--- config.mk ---
export PLATFORM = ihp-sg13g2
export DESIGN_NAME = mcyc_seq_ctrl
export DESIGN_NICKNAME = d
export VERILOG_FILES = /design/src/rtl/mcyc_seq_ctrl_pkg.sv /design/src/rtl/mcyc_seq_ctrl_op_classify.sv /design/src/rtl/mcyc_seq_ctrl.sv
export SDC_FILE = /design/constraint.sdc
export NUM_CORES = 1
export LEC_CHECK = 0
export BUFFER_PORTS_ARGS = -buffer_cell sg13g2_buf_2
export CAP_MARGIN = 20
export CORE_AREA = 17 17 80 83
export CTS_CLUSTER_DIAMETER = 40
export DETAILED_ROUTE_END_ITERATION = 8
export DIE_AREA = 0 0 97 100
export GPL_TIMING_DRIVEN = 0
export HOLD_SLACK_MARGIN = 0.05
export PLACE_DENSITY = 0.75
export REMOVE_ABC_BUFFERS = 1
export SYNTH_ARGS = -nofsm -noshare
export SYNTH_HDL_FRONTEND = slang
export SYNTH_SLANG_ARGS = --single-unit
--- constraint.sdc ---
create_clock -name clk -period 2.9 [get_ports clk]
set_clock_uncertainty 0.05 [all_clocks]
set_input_delay 0.29 -clock clk [delete_from_list [all_inputs] [get_ports clk]]
set_output_delay 0.29 -clock clk [all_outputs]
set_load 0.02 [all_outputs]
--- src/rtl/mcyc_seq_ctrl_pkg.sv ---
// Shared encodings for the multi-cycle sequencer: states, pc_src selects,
// opcode/funct constants and the one-hot instruction class record.
package mcyc_seq_ctrl_pkg;

    typedef enum logic [2:0] {
        ST_IDLE   = 3'd0,
        ST_FETCH  = 3'd1,
        ST_DECODE = 3'd2,
        ST_EXEC   = 3'd3,
        ST_MEM    = 3'd4,
        ST_WB     = 3'd5,
        ST_FAULT  = 3'd7
    } state_t;

    localparam logic [1:0] PC_SRC_PC4 = 2'b00;
    localparam logic [1:0] PC_SRC_BR  = 2'b01;
    localparam logic [1:0] PC_SRC_JMP = 2'b10;
    localparam logic [1:0] PC_SRC_RS  = 2'b11;

    localparam logic [5:0] OP_RTYPE = 6'h00;
    localparam logic [5:0] OP_J     = 6'h02;
    localparam logic [5:0] OP_JAL   = 6'h03;
    localparam logic [5:0] OP_BEQ   = 6'h04;
    localparam logic [5:0] OP_BNE   = 6'h05;
    localparam logic [5:0] OP_ADDI  = 6'h08;
    localparam logic [5:0] OP_SLTI  = 6'h0A;
    localparam logic [5:0] OP_ANDI  = 6'h0C;
    localparam logic [5:0] OP_ORI   = 6'h0D;
    localparam logic [5:0] OP_LUI   = 6'h0F;
    localparam logic [5:0] OP_LB    = 6'h20;
    localparam logic [5:0] OP_LH    = 6'h21;
    localparam logic [5:0] OP_LW    = 6'h23;
    localparam logic [5:0] OP_LBU   = 6'h24;
    localparam logic [5:0] OP_LHU   = 6'h25;
    localparam logic [5:0] OP_SB    = 6'h28;
    localparam logic [5:0] OP_SH    = 6'h29;
    localparam logic [5:0] OP_SW    = 6'h2B;

    localparam logic [5:0] FUNCT_JR   = 6'h08;
    localparam logic [5:0] FUNCT_JALR = 6'h09;

    typedef struct packed {
        logic alu_r;
        logic alu_i;
        logic load;
        logic store;
        logic beq;
        logic bne;
        logic j;
        logic jal;
        logic jr;
        logic jalr;
        logic illegal;
    } op_class_t;

endpackage

--- src/rtl/mcyc_seq_ctrl_op_classify.sv ---
// Combinational op/funct to one-hot instruction class map, shared by the
// sequencer and the datapath decoder.
module mcyc_op_classify
    import mcyc_seq_ctrl_pkg::*;
(
    input  logic [5:0] op,
    input  logic [5:0] funct,
    output op_class_t  cls
);

    always_comb begin
        cls = '0;
        case (op)
            OP_RTYPE: begin
                // jr and jalr hide inside the R-type space; every other funct is ALU work
                case (funct)
                    FUNCT_JR:   cls.jr    = 1'b1;
                    FUNCT_JALR: cls.jalr  = 1'b1;
                    default:    cls.alu_r = 1'b1;
                endcase
            end
            OP_J:   cls.j   = 1'b1;
            OP_JAL: cls.jal = 1'b1;
            OP_BEQ: cls.beq = 1'b1;
            OP_BNE: cls.bne = 1'b1;
            OP_ADDI, OP_SLTI, OP_ANDI, OP_ORI, OP_LUI:  cls.alu_i = 1'b1;
            OP_LB, OP_LH, OP_LW, OP_LBU, OP_LHU:        cls.load  = 1'b1;
            OP_SB, OP_SH, OP_SW:                        cls.store = 1'b1;
            default: cls.illegal = 1'b1;
        endcase
    end

endmodule

--- src/rtl/mcyc_seq_ctrl.sv ---
// Multi-cycle sequencer driving one shared req/ack memory port with a watchdog.
// Define MCYC_PERF_EN to add the cyc_cnt/ret_cnt performance counters.
module mcyc_seq_ctrl
    import mcyc_seq_ctrl_pkg::*;
#(
    parameter int MAX_WAIT = 16
`ifdef MCYC_PERF_EN
    ,
    parameter int CNT_W = 32
`endif
) (
    input  logic       clk,
    input  logic       rstn,
    input  logic       run,
    input  logic [5:0] instr_op,
    input  logic [5:0] instr_funct,
    input  logic       zero,
    input  logic       mem_ack,
    output logic       mem_req,
    output logic       mem_we,
    output logic       iord,
    output logic       ir_we,
    output logic       pc_we,
    output logic [1:0] pc_src,
    output logic       reg_we,
    output logic       link,
    output logic       retire,
    output logic [2:0] state,
    output logic       fault
`ifdef MCYC_PERF_EN
    ,
    output logic [CNT_W-1:0] cyc_cnt,
    output logic [CNT_W-1:0] ret_cnt
`endif
);

    // Last wait count at which an ack is still accepted; one more miss is a fault.
    localparam logic [7:0] WAIT_LAST = 8'(MAX_WAIT - 2);

    state_t    cur_state;
    state_t    nxt_state;
    logic [7:0] wait_cnt;
    op_class_t cls;
    logic      timeout;

    mcyc_op_classify u_classify (
        .op    (instr_op),
        .funct (instr_funct),
        .cls   (cls)
    );

    assign state   = cur_state;
    assign fault   = (cur_state == ST_FAULT);
    assign timeout = (wait_cnt == WAIT_LAST) && !mem_ack;

    always_ff @(posedge clk or negedge rstn) begin
        if (!rstn) begin
            cur_state <= ST_IDLE;
            wait_cnt  <= '0;
        end else begin
            cur_state <= nxt_state;
            if (nxt_state != cur_state)
                wait_cnt <= '0;
            else if (mem_req && !mem_ack)
                wait_cnt <= wait_cnt + 8'd1;
        end
    end

    always_comb begin
        nxt_state = cur_state;
        mem_req   = 1'b0;
        mem_we    = 1'b0;
        iord      = 1'b0;
        ir_we     = 1'b0;
        pc_we     = 1'b0;
        pc_src    = PC_SRC_PC4;
        reg_we    = 1'b0;
        link      = 1'b0;
        retire    = 1'b0;
        case (cur_state)
            ST_IDLE: begin
                if (run)
                    nxt_state = ST_FETCH;
            end
            ST_FETCH: begin
                mem_req = 1'b1;
                if (mem_ack) begin
                    ir_we     = 1'b1;
                    pc_we     = 1'b1;
                    nxt_state = ST_DECODE;
                end else if (timeout) begin
                    nxt_state = ST_FAULT;
                end
            end
            ST_DECODE: begin
                if (cls.illegal) begin
                    nxt_state = ST_FAULT;
                end else if (cls.j) begin
                    pc_we  = 1'b1;
                    pc_src = PC_SRC_JMP;
                    retire = 1'b1;
                end else if (cls.jal) begin
                    nxt_state = ST_WB;
                end else begin
                    nxt_state = ST_EXEC;
                end
            end
            ST_EXEC: begin
                if (cls.beq) begin
                    pc_we  = zero;
                    pc_src = PC_SRC_BR;
                    retire = 1'b1;
                end else if (cls.bne) begin
                    pc_we  = !zero;
                    pc_src = PC_SRC_BR;
                    retire = 1'b1;
                end else if (cls.jr) begin
                    pc_we  = 1'b1;
                    pc_src = PC_SRC_RS;
                    retire = 1'b1;
                end else if (cls.load || cls.store) begin
                    nxt_state = ST_MEM;
                end else begin
                    nxt_state = ST_WB;
                end
            end
            ST_MEM: begin
                mem_req = 1'b1;
                iord    = 1'b1;
                mem_we  = cls.store;
                if (mem_ack) begin
                    if (cls.store)
                        retire = 1'b1;
                    else
                        nxt_state = ST_WB;
                end else if (timeout) begin
                    nxt_state = ST_FAULT;
                end
            end
            ST_WB: begin
                // The register file captures the pre-edge PC (already PC+4) on the link path.
                reg_we = 1'b1;
                retire = 1'b1;
                if (cls.jal) begin
                    link   = 1'b1;
                    pc_we  = 1'b1;
                    pc_src = PC_SRC_JMP;
                end else if (cls.jalr) begin
                    link   = 1'b1;
                    pc_we  = 1'b1;
                    pc_src = PC_SRC_RS;
                end
            end
            ST_FAULT: begin
                nxt_state = ST_FAULT;
            end
            default: begin
                nxt_state = ST_FAULT;
            end
        endcase
        if (retire)
            nxt_state = run ? ST_FETCH : ST_IDLE;
    end

`ifdef MCYC_PERF_EN
    // Counters see only working cycles, so they hold their value once parked in FAULT.
    always_ff @(posedge clk or negedge rstn) begin
        if (!rstn) begin
            cyc_cnt <= '0;
            ret_cnt <= '0;
        end else begin
            if (cur_state != ST_IDLE && cur_state != ST_FAULT)
                cyc_cnt <= cyc_cnt + 1'b1;
            if (retire)
                ret_cnt <= ret_cnt + 1'b1;
        end
    end
`endif

endmodule
==> results of run 1 <==
worst register-to-register path, delay by kind of cell, from the launching register on:
kind / cells / stage delay, ps
AO/OA/AOI/OAI: 2 / 200
XOR/XNOR: 1 / 260
buffers and inverters: 3 / 540
flip-flops: 1 / 200
AND/OR/NAND/NOR: 2 / 350
state kept, by name (all words and copies together) (netlist names):
signal	flops
state	3
wait_cnt	8
cell type report:
type	count	area share, %
multi-input combinational	119	56.6
inverter	8	2.05
clock buffer	3	1.23
timing repair buffer	40	15.6
clock inverter	1	0.246
sequential	11	24.3
worst max-delay path by stage:
stage / start / endpoint / slack [ps] / depth (start not counted)
after floorplan: instr_op[5] / pc_we / 1240 / 6
after global placement: instr_op[5] / pc_we / 1220 / 8
after detailed placement: instr_op[2] / wait_cnt[2] / 1140 / 8
after CTS: state[1] / pc_we / 1090 / 8
after global routing: state[1] / pc_we / 970 / 8
final: state[1] / pc_we / 1060 / 8
per-layer routing:
metal   track usage [%]  up-vias
Metal1                -      612
Metal2             19.2      573
Metal3             9.12       69
Metal4            0.213        0
Metal5                0        -
through the flow:
step	hold slack (ps)	cells	area [um2]	setup WS (ps)	util, %
global route	248	182	2210	966	58.7
CTS	263	182	2210	1090	58.7
detailed placement	276	178	2180	1140	57.8
floorplan	260	138	1840	1240	-
finish	264	182	2210	1060	58.7
global placement	274	168	2110	1220	55.9
kinds of logic after synthesis:
group                     after synthesis  share of synthesized area, %
buffers and inverters                  16                          7.67
AOI/OAI and AO/OA                      25                          13.7
and+or+nand+nor                        83                          42.2
DFF                                    11                          27.8
xor gates and xnor gates                9                          6.74
muxes                                   2                          1.87
layout by cell type, fill, tap and decap left out:
cell type   n
or4_1       2
a221oi_1    5
a22oi_1     2
nor3_1      9
nor4_2      1
nor2_1     11
and4_1      1
buf_1      10
inv_2       1
nand4_1     4
o21ai_1     7
or3_1       3
buf_2      33
and2_1      4
xnor2_1     4
a21o_1      1
nand2_1     6
or2_1       2
nand2b_1    7
and3_1      1
a21oi_2     1
nand3_1     9
nor3_2      1
xor2_1      5
nor2b_1     6
dfrbpq_1   11
nand3b_1    5
nor4_1     11
inv_1       8
mux2_1      2
a21oi_1     9
power by group through the flow:
stage / Combinational, mW / Clock [mW] / Sequential (mW)
after detailed placement: 0.403 / 0 / 0.258
final: 0.406 / 0.0559 / 0.253
after global placement: 0.333 / 0 / 0.294
after floorplan: 0.220 / 0 / 0.292
after global routing: 0.445 / 0.0623 / 0.255
after CTS: 0.403 / 0.0558 / 0.254
==> results.yml, run 1 <==
run_status:
  status: "finished clean"
grt:
  grt_first_pass_wirelength_um: 7190
  overflow: 0
  grt_max_degree: 9
  grt_usage_pct: 6.73
  antenna_found_initial: 0
  grt_pass1_vias: 1176
final_layout:
  seqCellArea_um2: 539
  area_growth_syn_to_layout_pct: 14.1
  multi_input_area_um2: 1250
  drive_gt1_share_pct: 20.3
  antenna_cells: 0
  fillers: 241
  nNetsFinal: 200
flow_run:
  maxCapViolCount: 0
die:
  die_h_um: 100
  rows: 16
  tap_cells: 0
  core_um2: 3770
  ioPinCount: 31
  dieWidth_um: 97
  start_util_pct: 51.4
  dieArea_um2: 9700
clock_tree:
  ctsResizeCount: 0
  clk_pin_slew_ps: 70
  root_buffer: "buf_2"
  clock_path_buffers: 2
  post-cts-setup-buffer-count: 0
  cts_tree: "done"
  clock_sinks: 11
  numCtsBuffers: 3
  postCtsHoldBufs: 0
  cts-htree-levels: 1
  clk-insertion-delay-late_ps: 170
pwr:
  power.share.clock_pct: 7.8
  leakagePower_nw: 103
  combPwrFrac_pct: 56.8
  p_seq_share_pct: 35.4
  p_sw_uw: 311
  vdd_drop_max_v: 0.00631
  power_density_nw_per_um2: 323
  p_int_uw: 404
  power_uw: 715
  netSwitchingFraction_pct: 43.5
worst_setup_path:
  crit_path_max_fanout: 8
  crit_chain: "buf_1 -> buf_1 -> inv_1 -> nand3_1 -> a21oi_1 -> nand3b_1 -> or3_1 -> buf_2"
  required_ps: 2560
  slowest_stage: "dfrbpq_1"
  ff2ff_setup_slack_ps: 1140
  worstSetupEndpointType: "output port"
  reg2reg_to: "wait_cnt[5]"
  critPathLaunchType: "flip-flop"
  crit_buf_inv: 4
  critPathKind: "reg -> out"
  arrival_ps: 1500
  reg2regPathDepth: 8
  worst_r2r_startpoint: "state[1]"
  worst_path_dominant_cell_family: "buffers and inverters"
  max_stage_delay_ps: 200
  crit_top_cell: "buf_1"
place:
  io_buffers: 30
  hpwl_um: 3690
  place_congestion: 0.509
timing:
  fin_tns_setup_ps: 0
  tightest_slew_ps: 346
  drv_fanout: 0
  max-slew-margin-rel_pct: 86.2
  rsz0062_at_grt: "no"
  setup_viol: 0
  fmax_mhz: 544
  slew_viol_final: 0
  fin_crit_ps: 1840
  finalHoldViolCount: 0
  period_share_pct: 63.4
detailed_routing:
  drt-total-wl_um: 4560
  wl_metal2_um: 2360
  detail_route.wl_per_cell_um: 25.0
  metal4WireLength_um: 340
  top_layer_used: "Metal4"
  num_vias: 1254
  antenna_left: 0
  metal3_length_um: 1860
  routed_via_density: 6.89
  dr.pass1.iters: 4
  drtIter0Drc: 78
  drc: 0
logic_synthesis:
  synth_area_um2: 1940
  ys_seq_elements: 11
  synth_top_area_share_pct: 27.8
  seq_area_frac_synth_pct: 27.8
  syn_avg_cell_area_um2: 13.3
  synth_top_area_cell: "dfrbpq_1"
  yosysUniqueCellTypes: 33
  ys_warn_count: 1
  ys_top_cells_by_count: "dfrbpq_1 (11), nor2_1 (11), nor4_1 (11)"
  syn-instance-count: 146
  synthTopCellsByArea: "dfrbpq_1 (28%), nor4_1 (6.2%), a21oi_1 (4.2%)"
  synth_flop_cell: "dfrbpq_1"
min_path:
  hp-class: "in -> async"
Note: power is estimated with default switching activity, not from simulation.
==> run 2, diff against run 1 <==
--- a/config.mk
+++ b/config.mk
@@ -5,15 +5,16 @@
 export SDC_FILE = /design/constraint.sdc
 export NUM_CORES = 1
 export LEC_CHECK = 0
+export ABC_AREA = 1
 export BUFFER_PORTS_ARGS = -buffer_cell sg13g2_buf_2
 export CAP_MARGIN = 20
-export CORE_AREA = 17 17 80 83
+export CORE_MARGIN = 17
+export CORE_UTILIZATION = 50
 export CTS_CLUSTER_DIAMETER = 40
 export DETAILED_ROUTE_END_ITERATION = 8
-export DIE_AREA = 0 0 97 100
 export GPL_TIMING_DRIVEN = 0
 export HOLD_SLACK_MARGIN = 0.05
-export PLACE_DENSITY = 0.75
+export PLACE_DENSITY = 0.78
 export REMOVE_ABC_BUFFERS = 1
 export SYNTH_ARGS = -nofsm -noshare
 export SYNTH_HDL_FRONTEND = slang
==> constraint.sdc (replaced) <==
create_clock -name clk -period 1.5 [get_ports clk]
set_clock_uncertainty 0.05 [all_clocks]
set_input_delay 0.15 -clock clk [delete_from_list [all_inputs] [get_ports clk]]
set_output_delay 0.15 -clock clk [all_outputs]
set_load 0.02 [all_outputs]
==> results.yml, run 2 <==
timing:
  tightest_slew_ps: 298
  setup_viol: 0
  drv_fanout: 0
  fin_crit_ps: 1400
  fmax_mhz: 713
  fin_tns_setup_ps: 0
  period_share_pct: 93.4
  slew_viol_final: 0
  setup_slack_ps: 98.4
  finalHoldViolCount: 0
  max-slew-margin-rel_pct: 88.1
logic_synthesis:
  syn_avg_cell_area_um2: 11.1
  synth_top_area_share_pct: 27.1
  synthTopCellsByArea: "dfrbpq_1 (27%), nand2_1 (15%), nor2_1 (9.1%)"
  yosysUniqueCellTypes: 25
  synth_area_um2: 1980
  ys_top_cells_by_count: "nand2_1 (40), nor2_1 (25), inv_1 (18), nand3_1 (18)"
  syn-instance-count: 179
  synth_top_area_cell: "dfrbpq_1"
  ys_warn_count: 1
  synth_most_common_cell: "nand2_1"
  ys_seq_elements: 11
  seq_area_frac_synth_pct: 27.1
  synth_flop_cell: "dfrbpq_1"
clock_tree:
  cts-htree-levels: 1
  clock_path_buffers: 2
  numCtsBuffers: 3
  postCtsHoldBufs: 0
  clk-insertion-delay-late_ps: 170
  clock_sinks: 11
  cts_tree: "done"
  root_buffer: "buf_2"
  clk_pin_slew_ps: 70
detailed_routing:
  antenna_left: 0
  detail_route.wl_per_cell_um: 18.6
  num_vias: 1233
  drt-total-wl_um: 4170
  dr.pass1.iters: 4
  drc: 0
  routed_via_density: 5.50
  drtIter0Drc: 63
grt:
  use_metal3_pct: 9.49
  grt_first_pass_wirelength_um: 6650
  top_usage_layer: "Metal2"
  use_metal2_pct: 16.5
  grt_util_metal4_pct: 0
  overflow: 0
  grt_max_degree: 9
  grt_usage_pct: 6.26
  antenna_found_initial: 0
  grt_pass1_vias: 1196
pwr:
  power_mw: 1.41
  leakagePower_nw: 96.8
  combPwrFrac_pct: 54.5
  p_seq_share_pct: 38.0
  netSwitchingFraction_pct: 42.7
  power_density_nw_per_um2: 588
  vdd_drop_max_v: 0.00748
  power.share.clock_pct: 7.4
  p_int_uw: 806
  p_sw_uw: 602
flow_run:
  maxCapViolCount: 0
die:
  dieWidth_um: 97.0
  tap_cells: 0
  dieArea_um2: 9410
  ioPinCount: 31
  rows: 16
  die_h_um: 97.0
  core_um2: 3770
  start_util_pct: 52.6
worst_setup_path:
  arrival_ps: 1400
  worstSetupEndpointType: "flip-flop"
  ff2ff_setup_slack_ps: 100
  critPathKind: "reg -> reg"
  crit_path_max_fanout: 8
  critPathLaunchType: "flip-flop"
  required_ps: 1500
place:
  io_buffers: 30
  place_congestion: 0.470
  pre_cts_ws_ps: 67.3
  dp.cells: 210
  hpwl_um: 3420
final_layout:
  fillers: 217
  fin_cells: 224
  nNetsFinal: 242
  layout_commonest_cell: "nand2_1"
  area_growth_syn_to_layout_pct: 20.6
  largest_register_ffs: 8
  drive_gt1_share_pct: 29.5
  top_register: "wait_cnt"
  final_cell_mix: "nand2_1 (38), buf_2 (33), nor2_1 (24)"
  antenna_cells: 0
min_path:
  hp-class: "in -> async"
run_status:
  status: "finished clean"
## run 2: cell types whose count changed in the layout (fill, tap and decap cells not counted), moves of 7 or more
cell / delta
nor2_2: +9
inv_1: +11
nand2_1: +32
nor2_1: +13
nor4_1: -11
nor3_1: -7
nand2_2: +11
nand3_1: +9
## run 2: final cells by class
cell class                      instances  area [um2]  share of cell area [%]
Sequential cell                        11         544                    22.7
Inverter                               22         134                    5.61
Multi-Input combinational cell        146        1320                    55.3
Timing Repair Buffer                   41         359                    15.0
Clock buffer                            3        27.2                    1.14
Clock inverter                          1        5.44                   0.227
## run 2: through the flow
step | cell area, um2 | utilization (%) | hold slack (ps)
final | 2390 | 63.4 | 125
after global placement | 2260 | 59.8 | 295
after CTS | 2300 | 60.9 | 120
after detailed placement | 2260 | 60.0 | 298
after global routing | 2390 | 63.4 | 116
after floorplan | 1980 | - | 197
## run 2: layer usage
layer,wire length (um),part of all wire (%)
Metal5,0,0
Metal4,124,3.0
Metal3,1640,39
Metal2,2400,58
## run 2: repair_timing
action,in CTS,in global routing
setup buffers,0,10
endpoints found under the setup margin,1,10
resized for setup,1,5
pin swaps,0,5
## run 2: power by group through the flow
stage | registers, mW | logic, mW | clock network, mW
4_1_cts | 0.529 | 0.711 | 0.107
5_1_grt | 0.542 | 0.847 | 0.118
3_3_place_gp | 0.532 | 0.692 | 0
2_1_floorplan | 0.542 | 0.489 | 0
6_report | 0.535 | 0.768 | 0.105
3_5_place_dp | 0.534 | 0.708 | 0
## run 2: worst max-delay path, cell delays in order (launching register included)
cell      delay (ps)
dfrbpq_2         240
buf_1            100
nor2_2            40
inv_2             40
nor2_2            30
nand3_1           60
buf_1             90
nor2b_1          120
nand2_2           90
nand2_1           60
nand3_1           90
nand2_1           60
nand2_2          130
nor2b_1           80
## run 2: cell families (layout without fill, tap and decap cells)
kind of cell | after synthesis | count (layout) | share of synthesized area (%)
XOR/XNOR | 6 | 6 | 4.39
AO/OA/AOI/OAI | 13 | 13 | 6.22
flip-flops | 11 | 11 | 27.1
AND/OR/NAND/NOR | 127 | 127 | 55.5
buffers and inverters | 22 | 67 | 6.76
## run 2: path summary, 6_finish.rpt
path,startpoint,cells past startpoint,to
worst max-delay path,state[0],13,wait_cnt[1]
worst min-delay path,rstn,1,wait_cnt[5]
worst max register to register,state[0],13,wait_cnt[1]
worst min register to register,wait_cnt[3],3,wait_cnt[3]
max in group asynchronous,rstn,2,state[2]
min in group clk,run,3,state[0]
==> run 3, diff against run 2 <==
--- a/config.mk
+++ b/config.mk
@@ -15,7 +15,9 @@
 export GPL_TIMING_DRIVEN = 0
 export HOLD_SLACK_MARGIN = 0.05
 export PLACE_DENSITY = 0.78
+export RECOVER_POWER = 100
 export REMOVE_ABC_BUFFERS = 1
 export SYNTH_ARGS = -nofsm -noshare
 export SYNTH_HDL_FRONTEND = slang
+export SYNTH_HIERARCHICAL = 1
 export SYNTH_SLANG_ARGS = --single-unit
==> results.yml, run 3 <==
timing:
  setup_viol: 0
  setup_slack_ps: 10.7
  rsz0062_at_grt: "yes"
  drv_fanout: 0
  period_share_pct: 99.3
  fmax_mhz: 671
  fin_crit_ps: 1490
  slew_viol_final: 0
  tightest_slew_ps: 241
  max-slew-margin-rel_pct: 90.4
  whs_ps: 151
  finalHoldViolCount: 0
grt:
  overflow: 0
  grt_first_pass_wirelength_um: 6560
  grt_usage_pct: 6.06
  grt_max_degree: 9
  antenna_found_initial: 0
  grt_pass1_vias: 1201
die:
  dieWidth_um: 97.9
  tap_cells: 0
  dieArea_um2: 9580
  core_um2: 3830
  start_util_pct: 53.2
  die_h_um: 97.9
  ioPinCount: 31
  rows: 16
min_path:
  hp-class: "in -> async"
final_layout:
  top_register: "wait_cnt"
  drive_gt1_share_pct: 35.1
  utilization_pct: 68.9
  nNetsFinal: 260
  final_cell_mix: "nand2_1 (33), buf_2 (31), inv_1 (30)"
  layout_commonest_cell: "nand2_1"
  antenna_cells: 0
  largest_register_ffs: 8
  area_growth_syn_to_layout_pct: 29.5
detailed_routing:
  drt-total-wl_um: 4510
  drtIter0Drc: 87
  detail_route.wl_per_cell_um: 18.6
  num_vias: 1357
  dr.pass1.iters: 4
  drc: 0
  routed_via_density: 5.61
  antenna_left: 0
place:
  hpwl_um: 3330
  io_buffers: 30
  place_congestion: 0.470
  pre_cts_ws_ps: -320
clock_tree:
  numCtsBuffers: 3
  root_buffer: "buf_2"
  clock_path_buffers: 2
  clock_sinks: 11
  clk-insertion-delay-late_ps: 170
  cts_tree: "done"
  clk_pin_slew_ps: 70
  cts-htree-levels: 1
worst_setup_path:
  critPathKind: "in -> reg"
  critPathLaunchType: "primary input"
  required_ps: 1490
  arrival_ps: 1480
  ff2ff_setup_slack_ps: 160
  reg2regPathDepth: 11
  crit_chain: "buf_2 -> nor2_1 -> nor2b_2 -> inv_2 -> nor3_2 -> nand3b_1 -> nand2_1 -> nand3_1 -> nor2_2 -> nand2_2 -> nand2_2 -> nand2_2 -> nand3_1 -> buf_8 -> nor3_2"
  reg2reg_to: "wait_cnt[1]"
  worstSetupEndpointType: "flip-flop"
  max_stage_delay_ps: 180
  crit_top_cell: "nand2_2"
  crit_path_max_fanout: 8
  critPathLaunch: "instr_op[2]"
  worst_r2r_startpoint: "state[2]"
  slowest_stage: "nor2b_2"
pwr:
  vdd_drop_max_v: 0.00924
  power_density_nw_per_um2: 606
  leakagePower_nw: 88.3
  p_int_uw: 895
  netSwitchingFraction_pct: 44.1
  p_seq_share_pct: 34.0
  power_mw: 1.60
  combPwrFrac_pct: 59.3
  p_sw_uw: 706
  power.share.clock_pct: 6.7
flow_run:
  maxCapViolCount: 0
logic_synthesis:
  syn-instance-count: 191
  synth_area_um2: 2040
  ys_warn_count: 4
  syn_avg_cell_area_um2: 10.7
run_status:
  status: "finished clean"
==> run 3: final cells by class <==
| type | instances | area [um2] |
|---|---|---|
| Multi-Input combinational cell | 143 | 1370 |
| Fill cell | 203 | 1190 |
| Inverter | 36 | 209 |
| Timing Repair Buffer | 48 | 486 |
| Clock inverter | 1 | 5.44 |
| Clock buffer | 3 | 27.2 |
| Sequential cell | 11 | 543 |
==> run 3: per-layer routing <==
metal | track usage, % | up-vias | wire length [um]
Metal1 | - | 700 | -
Metal2 | 15.9 | 608 | 2520
Metal3 | 8.98 | 49 | 1750
Metal4 | 0.261 | 0 | 249
Metal5 | 0 | - | 0
==> run 3: power groups by stage <==
| stage | logic (mW) | clock network [mW] | registers (mW) |
|---|---|---|---|
| 3_5_place_dp | 0.689 | 0 | 0.544 |
| 6_report | 0.949 | 0.108 | 0.544 |
| 3_3_place_gp | 0.675 | 0 | 0.539 |
| 5_1_grt | 1.05 | 0.127 | 0.550 |
| 4_1_cts | 0.727 | 0.110 | 0.535 |
| 2_1_floorplan | 0.466 | 0 | 0.548 |
==> run 3: per-stage QoR <==
stage	TNS, ps	instance area, um2	instances
2_1_floorplan	0	2020	190
3_3_place_gp	-1940	2300	220
3_5_place_dp	-2460	2300	221
4_1_cts	0	2350	226
5_1_grt	-786	2640	242
6_report	0	2640	242
==> run 3: critical path, delay by kind of cell <==
family | cells | cell delay [ps]
and+or+nand+nor | 12 | 1080
buffers and inverters | 3 | 260
==> run 3: how the worst max path moves through the flow <==
stage,end,slack (ps),cells after the start
final,wait_cnt[1],10,15
after global routing,wait_cnt[3],-120,15
after detailed placement,wait_cnt[3],-320,15
after global placement,wait_cnt[2],-250,15
after CTS,wait_cnt[3],5,18
after floorplan,wait_cnt[0],30,17
==> run 3: repair_timing <==
action / in CTS / in global routing
setup buffers: 1 / 18
setup endpoints to repair: 8 / 9
hold buffers: 0 / 0
pin swaps: 0 / 12
resized for setup: 0 / 28
